The PDK used here is ASAP7 with modified .lib files: the timing, capacitance and power values were changed, while the .lef, .gds and wire RC files are unchanged. All results below are for the modified .lib, and differ from what the original PDK gives.

## config.mk

```make
export PLATFORM = asap7
export DESIGN_NAME = jtag_led_ctrl
export DESIGN_NICKNAME = d
export VERILOG_FILES = /design/src/rtl/jtag_led_ctrl.sv
export SDC_FILE = /design/constraint.sdc
export NUM_CORES = 1
export LEC_CHECK = 0
export BUFFER_PORTS_ARGS = -buffer_cell BUFx2_ASAP7_75t_R
export CAP_MARGIN = 20
export CELL_PAD_IN_SITES_DETAIL_PLACEMENT = 0
export CELL_PAD_IN_SITES_GLOBAL_PLACEMENT = 1
export CORE_ASPECT_RATIO = 0.9
export CORE_MARGIN = 1
export CORE_UTILIZATION = 42
export CORNER = TC
export CTS_CLUSTER_DIAMETER = 20
export CTS_CLUSTER_SIZE = 28
export DETAILED_ROUTE_END_ITERATION = 7
export GPL_TIMING_DRIVEN = 0
export PLACE_DENSITY = 0.81
export SLEW_MARGIN = 20
export SYNTH_ARGS = -nofsm -noshare
export SYNTH_HDL_FRONTEND = slang
export SYNTH_SLANG_ARGS = --single-unit
export TC_NLDM_LIB_FILES = /design/modified/asap7sc7p5t_AO_RVT_TT_nldm_211120.lib /design/modified/asap7sc7p5t_INVBUF_RVT_TT_nldm_220122.lib /design/modified/asap7sc7p5t_OA_RVT_TT_nldm_211120.lib /design/modified/asap7sc7p5t_SIMPLE_RVT_TT_nldm_211120.lib /design/modified/asap7sc7p5t_SEQ_RVT_TT_nldm_220123.lib
```

## constraint.sdc

```tcl
# times in ps, capacitances in fF
create_clock -name clk -period 255 [get_ports clk]
set_input_delay 12.75 -clock clk [delete_from_list [all_inputs] [get_ports clk]]
set_output_delay 12.75 -clock clk [all_outputs]
set_load 1 [all_outputs]
```

## src/rtl/jtag_led_ctrl.sv

```systemverilog
// LED pattern controller fed by 8-bit command words from a JTAG data register.
// Supports static, blinking and chasing patterns with a programmable step rate.
module jtag_led_ctrl #(
    parameter int unsigned CLK_DIV        = 1000,
    parameter int unsigned LED_ACTIVE_LOW = 1
) (
    input  logic       clk,
    input  logic       rst,
    input  logic       cmd_valid,
    output logic       cmd_ready,
    input  logic [7:0] cmd_data,
    output logic [3:0] led,
    output logic [7:0] status
);

    typedef enum logic [1:0] {
        ModeStatic = 2'b00,
        ModeBlink  = 2'b01,
        ModeChase  = 2'b10
    } mode_e;

    typedef enum logic [1:0] {
        OpSet   = 2'b00,
        OpBlink = 2'b01,
        OpChase = 2'b10,
        OpRate  = 2'b11
    } op_e;

    localparam int unsigned   PW        = $clog2(CLK_DIV);
    localparam logic [PW-1:0] PRESC_MAX = PW'(CLK_DIV - 1);
    localparam logic [PW-1:0] PRESC_ONE = PW'(1);
    // XOR mask applied to the internal pattern to get the pin drive.
    localparam logic [3:0]    LED_MASK  = (LED_ACTIVE_LOW != 0) ? 4'hF : 4'h0;

    logic          decode_q;
    logic [7:0]    cmd_q;
    logic [PW-1:0] presc_q, presc_d;
    logic [5:0]    step_cnt_q, step_cnt_d;
    logic [5:0]    rate_q, rate_d;
    mode_e         mode_q, mode_d;
    logic [3:0]    pattern_q, pattern_d;
    logic          phase_q, phase_d;
    logic          dir_q, dir_d;
    logic [3:0]    led_q;
    logic [3:0]    internal_d;

    logic          accept;
    logic          tick;
    logic          step;
    op_e           opcode;
    logic [5:0]    arg;

    assign cmd_ready = ~rst & ~decode_q;
    assign accept    = cmd_valid & cmd_ready;
    assign tick      = (presc_q == PRESC_MAX);
    assign step      = tick & (step_cnt_q == (rate_q - 6'd1));
    assign opcode    = op_e'(cmd_q[7:6]);
    assign arg       = cmd_q[5:0];

    always_comb begin
        presc_d    = tick ? '0 : presc_q + PRESC_ONE;
        step_cnt_d = step_cnt_q;
        if (tick) begin
            step_cnt_d = step ? 6'd0 : step_cnt_q + 6'd1;
        end
        rate_d    = rate_q;
        mode_d    = mode_q;
        pattern_d = pattern_q;
        phase_d   = phase_q;
        dir_d     = dir_q;

        // A decoded command always wins over a coincident step event.
        if (decode_q) begin
            step_cnt_d = '0;
            unique case (opcode)
                OpSet: begin
                    mode_d    = ModeStatic;
                    pattern_d = arg[3:0];
                    presc_d   = '0;
                end
                OpBlink: begin
                    mode_d    = ModeBlink;
                    pattern_d = arg[3:0];
                    phase_d   = 1'b1;
                    presc_d   = '0;
                end
                OpChase: begin
                    mode_d    = ModeChase;
                    pattern_d = 4'b0001;
                    dir_d     = arg[0];
                    presc_d   = '0;
                end
                OpRate: begin
                    rate_d = (arg == 6'd0) ? 6'd1 : arg;
                end
                default: ;
            endcase
        end else if (step) begin
            case (mode_q)
                ModeBlink: phase_d = ~phase_q;
                ModeChase: pattern_d = dir_q ? {pattern_q[0], pattern_q[3:1]}
                                             : {pattern_q[2:0], pattern_q[3]};
                default: ;
            endcase
        end
    end

    always_comb begin
        case (mode_d)
            ModeBlink: internal_d = phase_d ? pattern_d : 4'b0000;
            default:   internal_d = pattern_d;
        endcase
    end

    always_ff @(posedge clk) begin
        if (rst) begin
            decode_q   <= 1'b0;
            cmd_q      <= '0;
            presc_q    <= '0;
            step_cnt_q <= '0;
            rate_q     <= 6'd1;
            mode_q     <= ModeStatic;
            pattern_q  <= '0;
            phase_q    <= 1'b1;
            dir_q      <= 1'b0;
            led_q      <= LED_MASK;
        end else begin
            decode_q <= accept;
            if (accept) begin
                cmd_q <= cmd_data;
            end
            presc_q    <= presc_d;
            step_cnt_q <= step_cnt_d;
            rate_q     <= rate_d;
            mode_q     <= mode_d;
            pattern_q  <= pattern_d;
            phase_q    <= phase_d;
            dir_q      <= dir_d;
            led_q      <= internal_d ^ LED_MASK;
        end
    end

    assign led    = led_q;
    assign status = {mode_q, rate_q};

endmodule
```

## asap7_excerpts/config.mk

```make
# Some lines of asap7/config.mk
# The design's config.mk overrides what is set with ?=.
export DONT_USE_CELLS          = *x1p*_ASAP7* *xp*_ASAP7*
export DONT_USE_CELLS          += SDF* ICG*
export MIN_ROUTING_LAYER       ?= M2
export MIN_CLK_ROUTING_LAYER   ?= M4
export MAX_ROUTING_LAYER       ?= M7
```

## asap7_excerpts/tech.lef

```lef
# Some lines of asap7/lef/asap7_tech_1x_201209.lef
LAYER M2
  TYPE ROUTING ;
  DIRECTION HORIZONTAL ;
  WIDTH 0.018 ;
  PITCH 0.045 0.036 ;
END M2
LAYER M3
  TYPE ROUTING ;
  DIRECTION VERTICAL ;
  PITCH 0.036 ;
  WIDTH 0.018 ;
END M3
LAYER M4
  TYPE ROUTING ;
  DIRECTION HORIZONTAL ;
  PITCH 0.048 ;
  WIDTH 0.024 ;
END M4
LAYER M5
  TYPE ROUTING ;
  DIRECTION VERTICAL ;
  PITCH 0.048 ;
  WIDTH 0.024 ;
END M5
LAYER M6
  TYPE ROUTING ;
  DIRECTION HORIZONTAL ;
  PITCH 0.064 ;
  WIDTH 0.032 ;
END M6
LAYER M7
  TYPE ROUTING ;
  DIRECTION VERTICAL ;
  PITCH 0.064 ;
  WIDTH 0.032 ;
  TYPE ROUTING ;
  DIRECTION VERTICAL ;
END M7
# Some lines of asap7/lef/asap7sc7p5t_28_R_1x_220121a.lef
SITE asap7sc7p5t
  CLASS CORE ;
  SIZE 0.054 BY 0.270 ;
END asap7sc7p5t
```

## asap7_excerpts/setRC.tcl

```tcl
# Some lines of asap7/setRC.tcl
# kohm/um and fF/um, for estimates until the routed wires are extracted.
set_layer_rc -layer M2 -resistance 4.62311E-02 -capacitance 1.84542E-01
set_layer_rc -layer M3 -resistance 3.63251E-02 -capacitance 1.53955E-01
set_layer_rc -layer M4 -resistance 2.03083E-02 -capacitance 1.89434E-01
set_layer_rc -layer M5 -resistance 1.93005E-02 -capacitance 1.71593E-01
set_layer_rc -layer M6 -resistance 1.18619E-02 -capacitance 1.76146E-01
set_layer_rc -layer M7 -resistance 1.25311E-02 -capacitance 1.47030E-01
set_wire_rc -signal -resistance 3.23151E-02 -capacitance 1.73323E-01
set_wire_rc -clock -resistance 5.13971E-02 -capacitance 1.44549E-01
```

## asap7_excerpts/modified/cells.lib

```liberty
/* modified .lib: these are not the original PDK's values */
/* An excerpt, not the whole library; the values are the modified ones that the flow read. It holds,
   for a selection of cell families, the type with the most total area after synthesis of the first
   run. Some cells of the worst setup path after synthesis of the first run are included. Some of
   that path's arcs have their delay table, with only the index points near the path's slews and
   loads. Of an arc's conditions, only those that set its delay on the path are kept. Further tables
   are examples, with their first few index points only. Units and nominal conditions, the same in
   each file, are given once. Everything else is left out. */
/* /design/modified/asap7sc7p5t_AO_RVT_TT_nldm_211120.lib (modified) */
library (asap7sc7p5t_AO_RVT_TT_nldm_211120) {
  delay_model : table_lookup;
  capacitive_load_unit (1,ff);
  leakage_power_unit : "1pW";
  time_unit : "1ps";
  voltage_unit : "1V";
  nom_voltage : 0.7;
  lu_table_template (delay_template_7x7_x1) {
    variable_1 : input_net_transition;
    variable_2 : total_output_net_capacitance;
  }
  cell (AO21x1_ASAP7_75t_R) {
    area : 0.08748;
    leakage_power () {
      value : 186.853;
    }
    pin (Y) {
      direction : output;
      function : "(A1 * A2) + (B)";
      timing () {
        related_pin : "A1";
        timing_sense : positive_unate;
        timing_type : combinational;
        cell_rise (delay_template_7x7_x1) {
          index_1 ("5, 10, 20");
          index_2 ("0.72, 1.44");
          values ( \
            "10.9385, 13.0855", \
            "11.6654, 13.8113", \
            "13.0005, 15.1486" \
          );
        }
      }
    }
    pin (A1) {
      direction : input;
      capacitance : 0.572706;
    }
    pin (A2) {
      direction : input;
      capacitance : 0.587121;
    }
    pin (B) {
      direction : input;
      capacitance : 0.587859;
    }
  }
}
/* /design/modified/asap7sc7p5t_INVBUF_RVT_TT_nldm_220122.lib (modified) */
library (asap7sc7p5t_INVBUF_RVT_TT_nldm_211120) {
  lu_table_template (delay_template_7x7_x1) {
    variable_1 : input_net_transition;
    variable_2 : total_output_net_capacitance;
  }
  cell (BUFx2_ASAP7_75t_R) {
    area : 0.0729;
    leakage_power () {
      value : 246.931;
    }
    pin (Y) {
      direction : output;
      function : "A";
    }
    pin (A) {
      direction : input;
      capacitance : 0.673192;
    }
  }
  cell (BUFx3_ASAP7_75t_R) {
    area : 0.08748;
    pin (Y) {
      direction : output;
      function : "A";
      timing () {
        related_pin : "A";
        timing_sense : positive_unate;
        timing_type : combinational;
        cell_fall (delay_template_7x7_x1) {
          index_1 ("10, 20");
          index_2 ("1.44, 2.88, 5.76");
          values ( \
            "13.5663, 15.2191, 17.9995", \
            "16.2966, 17.9349, 20.6999" \
          );
        }
      }
    }
    pin (A) {
      direction : input;
      capacitance : 0.793283;
    }
  }
  cell (INVx1_ASAP7_75t_R) {
    area : 0.04374;
    leakage_power () {
      value : 69.576;
    }
    pin (Y) {
      direction : output;
      function : "!A";
      timing () {
        related_pin : "A";
        timing_sense : negative_unate;
        timing_type : combinational;
        cell_rise (delay_template_7x7_x1) {
          index_1 ("5, 10");
          index_2 ("0.72, 1.44, 2.88");
          values ( \
            "7.80508, 11.1206, 17.6003", \
            "9.83028, 13.126, 19.5636" \
          );
        }
      }
    }
    pin (A) {
      direction : input;
      capacitance : 0.539337;
    }
  }
}
/* /design/modified/asap7sc7p5t_OA_RVT_TT_nldm_211120.lib (modified) */
library (asap7sc7p5t_OA_RVT_TT_nldm_211120) {
  lu_table_template (delay_template_7x7_x1) {
    variable_1 : input_net_transition;
    variable_2 : total_output_net_capacitance;
  }
  cell (OA211x2_ASAP7_75t_R) {
    area : 0.11664;
    leakage_power () {
      value : 160.03;
    }
    pin (Y) {
      direction : output;
      function : "(A1 * B * C) + (A2 * B * C)";
      timing () {
        related_pin : "A1";
        timing_sense : positive_unate;
        timing_type : combinational;
        cell_rise (delay_template_7x7_x1) {
          index_1 ("5, 10, 20");
          index_2 ("1.44, 2.88, 5.76");
          values ( \
            "22.6628, 26.2695, 32.2912", \
            "23.8766, 27.4878, 33.5024", \
            "26.5429, 30.1411, 36.1379" \
          );
        }
      }
    }
    pin (A1) {
      direction : input;
      capacitance : 0.546663;
    }
    pin (A2) {
      direction : input;
      capacitance : 0.578937;
    }
    pin (B) {
      direction : input;
      capacitance : 0.441069;
    }
    pin (C) {
      direction : input;
      capacitance : 0.452988;
    }
  }
}
/* /design/modified/asap7sc7p5t_SIMPLE_RVT_TT_nldm_211120.lib (modified) */
library (asap7sc7p5t_SIMPLE_RVT_TT_nldm_211120) {
  lu_table_template (delay_template_7x7_x1) {
    variable_1 : input_net_transition;
    variable_2 : total_output_net_capacitance;
  }
  power_lut_template (power_template_7x7_x1) {
    variable_1 : input_transition_time;
    variable_2 : total_output_net_capacitance;
  }
  cell (AND2x2_ASAP7_75t_R) {
    area : 0.08748;
    leakage_power () {
      value : 274.108;
    }
    pin (Y) {
      direction : output;
      function : "(A * B)";
      timing () {
        related_pin : "B";
        timing_sense : positive_unate;
        timing_type : combinational;
        cell_rise (delay_template_7x7_x1) {
          index_1 ("5, 10");
          index_2 ("1.44, 2.88, 5.76");
          values ( \
            "19.1935, 22.7697, 28.9997", \
            "20.8316, 24.4009, 30.6087" \
          );
        }
      }
    }
    pin (A) {
      direction : input;
      capacitance : 0.449493;
    }
    pin (B) {
      direction : input;
      capacitance : 0.489479;
    }
  }
  cell (NAND2x1_ASAP7_75t_R) {
    area : 0.08748;
    leakage_power () {
      value : 114.044;
    }
    pin (Y) {
      direction : output;
      function : "(!A) + (!B)";
      timing () {
        related_pin : "A";
        timing_sense : negative_unate;
        timing_type : combinational;
        cell_rise (delay_template_7x7_x1) {
          index_1 ("5, 10, 20");
          index_2 ("0.72, 1.44");
          values ( \
            "10.7922, 13.875", \
            "12.5762, 15.7602", \
            "16.3807, 19.5047" \
          );
        }
      }
      internal_power () {
        related_pin : "B";
        rise_power (power_template_7x7_x1) {
          index_1 ("5, 10");
          index_2 ("0.72, 1.44, 2.88");
          values ( \
            "0.283087, 0.294348, 0.303468", \
            "0.27195, 0.280773, 0.290978" \
          );
        }
      }
    }
    pin (A) {
      direction : input;
      capacitance : 1.23773;
    }
    pin (B) {
      direction : input;
      capacitance : 1.23791;
    }
  }
  cell (NOR3x1_ASAP7_75t_R) {
    area : 0.16038;
    leakage_power () {
      value : 121.792;
    }
    pin (Y) {
      direction : output;
      function : "(!A * !B * !C)";
      timing () {
        related_pin : "A";
        timing_sense : negative_unate;
        timing_type : combinational;
        cell_rise (delay_template_7x7_x1) {
          index_1 ("5, 10, 20");
          index_2 ("0.72, 1.44, 2.88");
          values ( \
            "8.79682, 11.6651, 17.2365", \
            "10.0897, 13.0375, 18.5676", \
            "12.3906, 15.7806, 21.3343" \
          );
        }
      }
    }
    pin (A) {
      direction : input;
      capacitance : 1.38163;
    }
    pin (B) {
      direction : input;
      capacitance : 1.34212;
    }
    pin (C) {
      direction : input;
      capacitance : 1.29696;
    }
  }
  cell (OR3x1_ASAP7_75t_R) {
    area : 0.08748;
    leakage_power () {
      value : 126.447;
    }
    pin (Y) {
      direction : output;
      function : "(A) + (B) + (C)";
      timing () {
        related_pin : "C";
        timing_sense : positive_unate;
        timing_type : combinational;
        cell_fall (delay_template_7x7_x1) {
          index_1 ("5, 10, 20, 40");
          index_2 ("0.72, 1.44, 2.88");
          values ( \
            "19.0132, 21.4443, 25.4846", \
            "19.7703, 22.2161, 26.2623", \
            "21.1905, 23.6329, 27.6623", \
            "23.6983, 26.1648, 30.2221" \
          );
        }
      }
      internal_power () {
        related_pin : "C";
        rise_power (power_template_7x7_x1) {
          index_1 ("5, 10, 20");
          index_2 ("0.72, 1.44, 2.88");
          values ( \
            "0.129442, 0.134858, 0.13953", \
            "0.124669, 0.129984, 0.135505", \
            "0.119702, 0.123858, 0.1284" \
          );
        }
      }
    }
    pin (A) {
      direction : input;
      capacitance : 0.520528;
    }
    pin (B) {
      direction : input;
      capacitance : 0.486695;
    }
    pin (C) {
      direction : input;
      capacitance : 0.486946;
    }
  }
  cell (XNOR2x2_ASAP7_75t_R) {
    area : 0.16038;
    leakage_power () {
      value : 461.247;
    }
    pin (Y) {
      direction : output;
      function : "(A * B) + (!A * !B)";
    }
    pin (A) {
      direction : input;
      capacitance : 0.81703;
    }
    pin (B) {
      direction : input;
      capacitance : 0.789892;
    }
  }
  cell (XOR2x2_ASAP7_75t_R) {
    area : 0.16038;
    pin (Y) {
      direction : output;
      function : "(A * !B) + (!A * B)";
      timing () {
        related_pin : "B";
        timing_sense : negative_unate;
        timing_type : combinational;
        when : "A";
        cell_rise (delay_template_7x7_x1) {
          index_1 ("10, 20");
          index_2 ("1.44, 2.88, 5.76");
          values ( \
            "29.1337, 32.3557, 37.8721", \
            "32.0785, 35.3001, 40.8329" \
          );
        }
      }
    }
    pin (A) {
      direction : input;
      capacitance : 0.773503;
    }
    pin (B) {
      direction : input;
      capacitance : 0.816506;
    }
  }
}
/* /design/modified/asap7sc7p5t_SEQ_RVT_TT_nldm_220123.lib (modified) */
library (asap7sc7p5t_SEQ_RVT_TT_nldm_220123) {
  lu_table_template (delay_template_7x7) {
    variable_1 : input_net_transition;
    variable_2 : total_output_net_capacitance;
  }
  power_lut_template (passive_power_template_7x1) {
    variable_1 : input_transition_time;
  }
  cell (DFFHQNx1_ASAP7_75t_R) {
    area : 0.2916;
    leakage_power () {
      value : 229.737;
    }
    pin (QN) {
      direction : output;
      function : "IQN";
      timing () {
        related_pin : "CLK";
        timing_sense : non_unate;
        timing_type : rising_edge;
        cell_fall (delay_template_7x7) {
          index_1 ("5, 10");
          index_2 ("2.88, 5.76");
          values ( \
            "50.6926, 61.3792", \
            "52.1875, 62.8744" \
          );
        }
      }
    }
    pin (CLK) {
      direction : input;
      capacitance : 0.536452;
      internal_power () {
        when : "(!D * !QN)";
        fall_power (passive_power_template_7x1) {
          index_1 ("5, 10, 20");
          values ( \
            "0.625482, 0.621741, 0.615312" \
          );
        }
      }
    }
    pin (D) {
      direction : input;
      capacitance : 0.631469;
    }
    ff (IQN,IQNN) {
      clocked_on : "CLK";
      next_state : "!D";
    }
  }
}
```

The following results are with the modified .lib, not the original.
# Word level (Yosys, flattened, before mapping)
# Index checks and enable logic that the tools add are counted.
[word_totals]
reg_bits = 43
latchBits = 0
mem_bits_rw = 0
romBits = 0
input_bits = 11
out_inout_bits = 13
word_cells = 53
mem_count = 0
[op_classes]
add_sub_neg = 3
mul = 0
div = 0
magnitude_cmp = 0
eq_ne = 8
n_shift = 0
muxes = 18
n_bitwise = 7
reduce_logical = 7
[ops]
columns = ["cell", "n"]
rows = [
  ["10-bit two-way mux", 3],
  ["4-bit two-way mux", 6],
  ["6-bit two-way mux", 2],
  ["10-bit by 1-bit adder with 10-bit output, second input constant", 1],
  ["10-bit == test, second input constant", 1],
  ["4-bit one-hot mux with 2 select lines", 1],
  ["6-bit by 1-bit adder with 6-bit output, second input constant", 1],
  ["2-bit by 1-bit == test with 1-bit output, second input constant", 3],
  ["2-bit == test, second input constant", 3],
  ["6-bit == test", 1],
  ["6-bit logical NOT", 1],
  ["2-bit one-hot mux with 3 select lines", 1],
  ["6-bit by 1-bit subtractor with 6-bit output, second input constant", 1],
  ["1-bit two-way mux", 4],
  ["4-bit inverter", 1],
  ["2-bit AND reduction", 2],
  ["2-bit OR reduction", 2],
  ["1-bit bitwise AND", 3],
  ["1-bit inverter", 3],
  ["3-bit OR reduction", 1],
  ["2-bit logical NOT", 1],
  ["2-bit two-way mux", 1],
]

# Logic depth before layout (Yosys ltp)
# Gate-level depths: netlist of the first run.
[depth]
ltp_word = 8
depth_mapped = 7

# Worst setup path after synthesis of the first run
# No wires, ideal clock.
[synth_path]
path_type = "register -> register"
from = "register presc_q[0]"
to = "register step_cnt_q[5]"
setup_time_ps = 14.8
arrival_ps = 234.4
required_ps = 240.2
path_slack_ps = 5.8
stages_incl_launch_ff = 8
path_buffers = 1
period_less_slack_ps = 249.2
cell_sequence = "DFFHQNx1 > OR3x1 > OR5x1 > BUFx3 > OR4x1 > OR3x1 > XOR2x2 > AND2x2"
[synth_via]
elab_chain_len = 3
[synth_lines]
columns = ["element", "line", "text"]
rows = [
  ["start, declared", "37", "logic [PW-1:0] presc_q, presc_d;"],
  ["start signal, assigned", "132", "presc_q <= presc_d;"],
  ["10-bit == test (*)", "55", "assign tick = (presc_q == PRESC_MAX);"],
  ["1-bit bitwise AND", "56", "assign step = tick & (step_cnt_q == (rate_q - 6'd1));"],
  ["6-bit two-way mux", "64", "step_cnt_d = step ? 6'd0 : step_cnt_q + 6'd1;"],
  ["end signal, assigned", "133", "step_cnt_q <= step_cnt_d;"],
  ["end, declared", "38", "logic [5:0] step_cnt_q, step_cnt_d;"],
]
# Mark *: on every way between the ends. The rest lies on a longest branch, timed or not.
# A chain may end at the register's enable or synchronous reset.

# Final worst setup path of the first run
[layout_path]
from = "register presc_q[2]"
to = "register step_cnt_q[5]"
# Same word-level chain as after synthesis.

# Cells and area after synthesis of the first run, for the excerpt's cell types
[synth_cell_usage]
columns = ["cell_type", "n", "total_area_um2"]
rows = [
  ["DFFHQNx1", 43, 12.539],
  ["OR3x1", 23, 2.012],
  ["NAND2x1", 21, 1.837],
  ["AO21x1", 18, 1.575],
  ["AND2x2", 15, 1.312],
  ["INVx1", 28, 1.225],
  ["OA211x2", 9, 1.050],
  ["XNOR2x2", 5, 0.802],
  ["XOR2x2", 5, 0.802],
  ["NOR3x1", 4, 0.642],
  ["BUFx2", 5, 0.364],
  ["BUFx3", 1, 0.087],
  ["types not in the excerpt (21)", 66, 7.480],
  ["all cells", 243, 31.726],
]

# Slew, load and delay along the worst setup path after synthesis of the first run
# No wires, ideal clock.
[synth_path_start]
path_type = "register -> register"
launch_clk_at_ps = 0.0
[synth_path_arcs]
columns = ["cell_type", "arc", "edge_in_out", "in_slew_ps", "fanout", "output_load_fF", "arc_delay_ps"]
rows = [
  ["DFFHQNx1", "CLK -> QN", "rise -> fall", 0.0, 5, 3.41, 51.2],
  ["OR3x1", "A -> Y", "fall -> fall", 33.0, 5, 3.25, 30.0],
  ["OR5x1", "E -> Y", "fall -> fall", 19.5, 1, 0.79, 33.2],
  ["BUFx3", "A -> Y", "fall -> fall", 11.4, 9, 5.74, 18.4],
  ["OR4x1", "D -> Y", "fall -> fall", 12.9, 4, 2.87, 33.2],
  ["OR3x1", "C -> Y", "fall -> fall", 19.6, 2, 1.31, 23.2],
  ["XOR2x2", "B -> Y", "fall -> rise", 11.3, 1, 0.49, 27.4],
  ["AND2x2", "B -> Y", "rise -> rise", 7.4, 1, 0.63, 18.0],
]
[synth_capture]
arrival_ps = 234.4
required_ps = 240.2
path_slack_ps = 5.8

The following results are with the modified .lib, not the original.
==> run metrics, run 1 <==
outcome finished, final reports clean; relative slew slack roughly 80%; largest area contributor in the netlist DFFHQNx1; post-synth cell types 33; Core Util, Final 52.7%; hold path depth 4; H-tree depth 2; Post-Layout Cell Count between 300 and 400; post-synthesis xor/xnor area fraction between 6 and 7%; WS Path Type flip-flop to flip-flop; syn_area_per_cell ~0.13 sq um; DRC 0; All-Layer GR Usage under 10%; Area contributors post-synth DFFHQNx1 (40%), OR3x1 (6.3%), NAND2x1 (5.8%), AO21x1 (5.0%), AND2x2 (4.1%); Die Ht 10.2 um; drt initial violations slightly above 50; CTS tree done; # rows 30; Worst R2R End step_cnt_q[5]$_SDFFE_PP0P_; Post-Syn Area ~32 sq um; first drt pass iteration count 3; final count of hold timing violations 0; Num Clock Sinks 43; Final Skew 4.22 ps; ratio of cells with drive above 1 in the final layout 42.2%; wire per inst about 1.6 um; reg2reg start presc_q[2]$_SDFF_PP0_; Die Width about 11 um; Synth Instances between 200 and 250; CP startpoint kind flip-flop; total number of vias roughly 2,300; critical path's slowest cell DFFHQNx1; dpl cells between 300 and 400; Crit path required time 288 ps; worst-path maximum fanout 9; vias in the first global route ~2,200; Slew Limit Fails 0; post-synthesis compound-gate area fraction between 15 and 20%; gpl congestion around 0.55; Synthesis Warnings 1; Layout fillers between 300 and 400; Hold Path Class primary input to flip-flop; Worst-Margin Slew 71.3 ps; Post-DRT Antenna Nets 0; largest family of logic cells by synthesized area simple AND/OR/NAND/NOR gates; routed wire length around 580 um; worst vdd ir about 2.6 mV; Ports 24; Min Hold Slack between 1 and 1.5 ps; PD cells 10,900 nW/um^2; post-synthesis adder-cell area fraction 0%; Max Cap Viol 0; initial cell density of the core 42.9%; clock period minus worst slack 249 ps; Synth Flop Type DFFHQNx1; RSZ-0062 raised after global routing false; largest net degree at the start of global routing 13; total CTS buffers 5; die area 114 sq um; fmax ~4.0 GHz; WHS Endpoint cmd_q[1]$_SDFFE_PP0P_; CP peak stage delay between 50 and 60 ps; post-DP HPWL around 400 um; #FFs+latches synth 43; Clock Pin Slew Worst Setup and Hold Paths 32 ps; worst skew pair latency 43 ps; total gr overflow 0; Placement Cell Area 35.2 sq um; crit share post-route 97.7%; Vias/cell between 6 and 7; Clock Path Buffers 2; fin area between 30 and 40 sq um; Setup violations, final 0; Worst Hold Launch cmd_data[1]; CORE AREA 73.9 sq um; crit path DAT roughly 280 ps; Design Power approximately 0.43 mW; first-pass GRT wire length ~930 um; top cell type's share of synthesized area approximately two fifths; crit-path cells OR3x2 > OR5x1 > BUFx3 > OR4x1 > OR3x1 > XOR2x2 > AND2x2; Root Driver BUFx2; Synth async-reset ratio 0%; r2r worst-path depth 7; Final nets roughly 320; Simple-Gate Fraction of Synth Area between 30% and 40%; critical path endpoint category flip-flop; Area Growth Syn to Fin 22.8%; I/O Buffers 23; Mapped Nets about 250; setup slack, reg-to-reg 6 ps; sequential fraction of the synthesis area slightly below 40%; Inserted Diodes 0; Leakage 53.2 nW
cells in the mapped netlist, drive strengths merged (6+ instances only):
cell / number
AND3: 14
NAND2: 21
AND2: 15
AO21: 18
DFFHQN: 43
INV: 31
XNOR2: 6
BUF: 6
OA211: 9
OR3: 23
OR5: 6
XOR2: 6
OR2: 6
state kept, by name (all words and copies together), names as in the netlist:
signal	count
cmd_q	8
decode_q	1
dir_q	1
led	4
mode_q	2
pattern_q	4
phase_q	1
presc_q	10
rate_q	6
step_cnt_q	6
what timing repair did:
| item | in CTS | in global routing |
|---|---|---|
| resized for setup | 2 | 5 |
| pin swaps | 4 | 5 |
| endpoints found under the hold margin | 8 | 3 |
| hold buffers | 16 | 3 |
| setup endpoints to repair | 13 | 5 |
| setup buffers | 10 | 3 |
metrics by stage:
stage / TNS [ps] / worst slack [ps]
3_3_place_gp: -31.9 / -7.07
4_1_cts: 0 / 0.510
3_5_place_dp: -50.8 / -8.92
2_1_floorplan: 0 / 5.79
6_report: 0 / 5.83
5_1_grt: 0 / 0.600
cells by family after synthesis:
family / after synthesis
AND/OR/NAND/NOR: 106
AO/OA/AOI/OAI: 45
flip-flops: 43
buffers and inverters: 37
XOR/XNOR: 12
worst max path at each step:
stage | from | end | slack, ps | depth (start not counted)
2_1_floorplan | presc_q[0]$_SDFF_PP0_ | step_cnt_q[5]$_SDFFE_PP0P_ | 6 | 7
3_3_place_gp | rate_q[0]$_SDFFE_PP1P_ | led[0]$_SDFF_PP1_ | -7 | 6
3_5_place_dp | rate_q[0]$_SDFFE_PP1P_ | led[0]$_SDFF_PP1_ | -9 | 6
4_1_cts | rate_q[2]$_SDFFE_PP0P_ | led[0]$_SDFF_PP1_ | 0.5 | 6
5_1_grt | rate_q[3]$_SDFFE_PP0P_ | led[0]$_SDFF_PP1_ | 0.6 | 7
6_report | presc_q[2]$_SDFF_PP0_ | step_cnt_q[5]$_SDFFE_PP0P_ | 6 | 7
cell usage in the layout (no fill, tap or decap), types with 2 or more instances in the layout:
cell type and instances:
AO221x1 2, OR2x2 6, OR3x1 22, OA211x2 9
NOR2x1 5, AO21x1 18, NOR3x2 2, XOR2x2 5
NAND2x1 21, AND5x2 2, AOI211x1 2, INVx1 29
OR4x1 5, BUFx3 14, OR5x1 6, BUFx8 2
NOR3x1 2, OA21x2 5, BUFx2 52, DFFHQNx1 42
AO211x2 2, INVx2 2, AND2x2 14, OA22x2 3
AND3x1 13, XNOR2x2 5, AND5x1 2, OAI21x1 3
layer usage:
layer / up-vias / wire length [um] / track usage (%)
M4: 19 / 44 / 2.56
M5: 0 / 17 / 2.01
M7: - / 0 / 0
M2: 1249 / 242 / 13.9
M3: 90 / 271 / 12.4
M6: 0 / 0 / 0
M1: 960 / - / -
worst max-delay path, delay by kind of cell, from the launching register on:
kind	cells	cell delay, ps
simple gates	5	134
buf+inv	1	19
xor+xnor	1	28
flops	1	57
report_power, final:
part           internal (mW)  total, mW  switching, mW
registers              0.225      0.232        0.00675
clock network         0.0707      0.143         0.0721
logic                 0.0309     0.0510         0.0201
total                  0.327      0.426         0.0989
layout make-up:
type                            count  area, sq um  area share (%)
Sequential cell                    43         12.6            32.2
Timing Repair Buffer               55         4.20            10.8
Tap cell                           60         1.75            4.49
Clock buffer                        7        0.714            1.83
Buffer                              6        0.452            1.16
Inverter                           31         1.41            3.63
Multi-Input combinational cell    163         17.8            45.8
Clock inverter                      1       0.0437           0.112
No activity file was read; power rests on OpenSTA's default activity.
==> run 2, diff against run 1 <==
- CORE_UTILIZATION: 42 -> 50
- PLACE_DENSITY: 0.81 -> 0.89
- clock period: 255 -> 300 ps (I/O delays scaled with it)
The following results are with the modified .lib, not the original.
==> run metrics, run 2 (synthesis results as in run 1) <==
outcome finished, final reports clean; Max Cap Viol 0 (unchanged); WL M3 258 um (-4.8%); Final Skew 5.91 ps (+1.68 ps); routed length on M4 42 um (-4.5%); Vias/cell 6.65 (+5.0%); most common cell after layout, fill and taps aside BUFx2; Ports 24 (unchanged); Post-Layout Cell Count 350 (-4.4%); worst vdd ir 2.24 mV (-14%); die area 99.3 sq um (-13%); RSZ-0062 raised after global routing false; Die Width 10.4 um (-6.9%); CP startpoint kind flip-flop; Slew Limit Fails 0 (unchanged); reg2reg start rate_q[0]$_SDFFE_PP1P_; ratio of cells with drive above 1 in the final layout 38.5% (-3.6 points); fmax 3.73 GHz (-7.1%); largest net degree at the start of global routing 15 (+2); Hold Path Class primary input to flip-flop; Largest regs presc_q: 10 flops, cmd_q: 8 flops; I/O Buffers 23 (unchanged); CTS tree done; max reg flops 10 (unchanged); critical path's slowest cell DFFHQNx1; Min Hold Slack 1.34 ps (+0.0755 ps); initial cell density of the core 52.0% (+9.1 points); Worst Hold Launch cmd_data[1]; WS Path Type flip-flop to flip-flop; Core Util, Final 61.0% (+8.3 points); drt initial violations 34 (-33%); clock period minus worst slack 268 ps (+19.1 ps); total gr overflow 0 (unchanged); post-DP HPWL 398 um (-1.4%); Inserted Diodes 0 (unchanged); Final nets 306 (-3.2%); final count of hold timing violations 0 (unchanged); H-tree depth 2 (unchanged); Layout fillers 311 (-22%); # rows 27 (-10%); top sig layer M5; first drt pass iteration count 2 (-1); Post-DRT Antenna Nets 0 (unchanged); pre-CTS setup slack 39.9 ps (+48.8 ps); Clock Path Buffers 2 (unchanged); Area Growth Syn to Fin 17.3%; Leakage 47.7 nW (-10%); worst skew pair latency 45 ps (about the same); crit-path cells AND4x2 > AND4x1 > AOI211x1 > NOR3x1 > AND3x1 > OR4x1; worst-path maximum fanout 6 (-3); Die Ht 9.56 um (-6.7%); DRC 0 (unchanged); wire per inst 1.58 um (+0.75%); WL M2 235 um (-2.9%); relative slew slack 77.1% (-0.63 points); CORE AREA 61.0 sq um (-17%); total number of vias 2,327 (+0.39%); Setup violations, final 0 (unchanged); Clock Pin Slew Worst Setup and Hold Paths 37 ps (+4 ps); vias in the first global route 2,126 (-2.1%); Final Worst Setup Slack 31.7 ps (+25.9 ps); Worst-Margin Slew 73.3 ps (+2.03 ps); first-pass GRT wire length 908 um (-2.5%); CP Launch Point rate_q[0]$_SDFFE_PP1P_; CP peak stage delay 67 ps (+10 ps); critical path endpoint category flip-flop; total CTS buffers 5 (unchanged); Largest Register presc_q; Crit path required time 333 ps (+45 ps); dpl cells 320 (-1.8%); PD cells 9120 nW/um^2 (-16%); crit share post-route 89.4% (-8.3 points); routed wire length 554 um (-3.7%); setup_tns 0 ps (unchanged); Num Clock Sinks 43 (unchanged); crit path DAT 301 ps (+19 ps); Root Driver BUFx2; most frequent cells in the layout BUFx2 (55), DFFHQNx1 (43), INVx1 (28); gpl congestion 0.546 (-1.2%); All-Layer GR Usage 6.99% (+0.64 points)
-- run 2: cell count changes in the layout (fill, tap and decap cells not counted), sizes merged --
cell  before  now
BUF       68   56
INV       32   34
-- run 2: area by class of cell --
type                    instances  area [sq um]  area share, %
flip-flops and latches         43          12.5           33.7
inverters                      31          1.41           3.80
clock buffers                   5         0.365          0.979
repair buffers                 45          3.28           8.81
multi-input cells             163          17.3           46.5
plain buffers                   6         0.452           1.21
well taps                      54          1.57           4.23
clock inverters                 3         0.277          0.744
-- run 2: report_power, final --
part | switching (mW) | internal (mW)
registers | 0.00642 | 0.191
logic | 0.0160 | 0.0252
clock network | 0.0667 | 0.0341
total | 0.0891 | 0.250
-- run 2: worst paths after layout --
check | end | slack (ps) | cells after the start
worst max-delay path | led[0]$_SDFF_PP1_ | 32 | 6
worst min-delay path | cmd_q[1]$_SDFFE_PP0P_ | 1 | 4
worst max register to register | led[0]$_SDFF_PP1_ | 32 | 6
worst min register to register | mode_q[1]$_SDFF_PP0_ | 53 | 1
-- run 2: critical path: cells and delay by family (launching register included) --
family / cells / cell delay (ps)
compound gates: 1 / 18
flops: 1 / 67
simple gates: 5 / 171
-- run 2: per-layer routing --
metal  up-vias  GRT usage, %
M5           0          2.31
M6           0             0
M2        1255          15.4
M1         942             -
M7           -             0
M4          18          2.71
M3         112          13.6
-- run 2: metrics by stage --
stage               total power [mW]  cell area [sq um]
global placement               0.240               35.0
detailed placement             0.240               35.0
finish                         0.340               37.2
floorplan                      0.231               31.7
CTS                            0.338               36.8
global route                   0.346               37.2
-- run 2: timing repair --
item | in CTS | in global routing
hold endpoints to repair | 8 | 6
setup buffers | 0 | 0
hold buffers | 16 | 6
resized for setup | 0 | 0
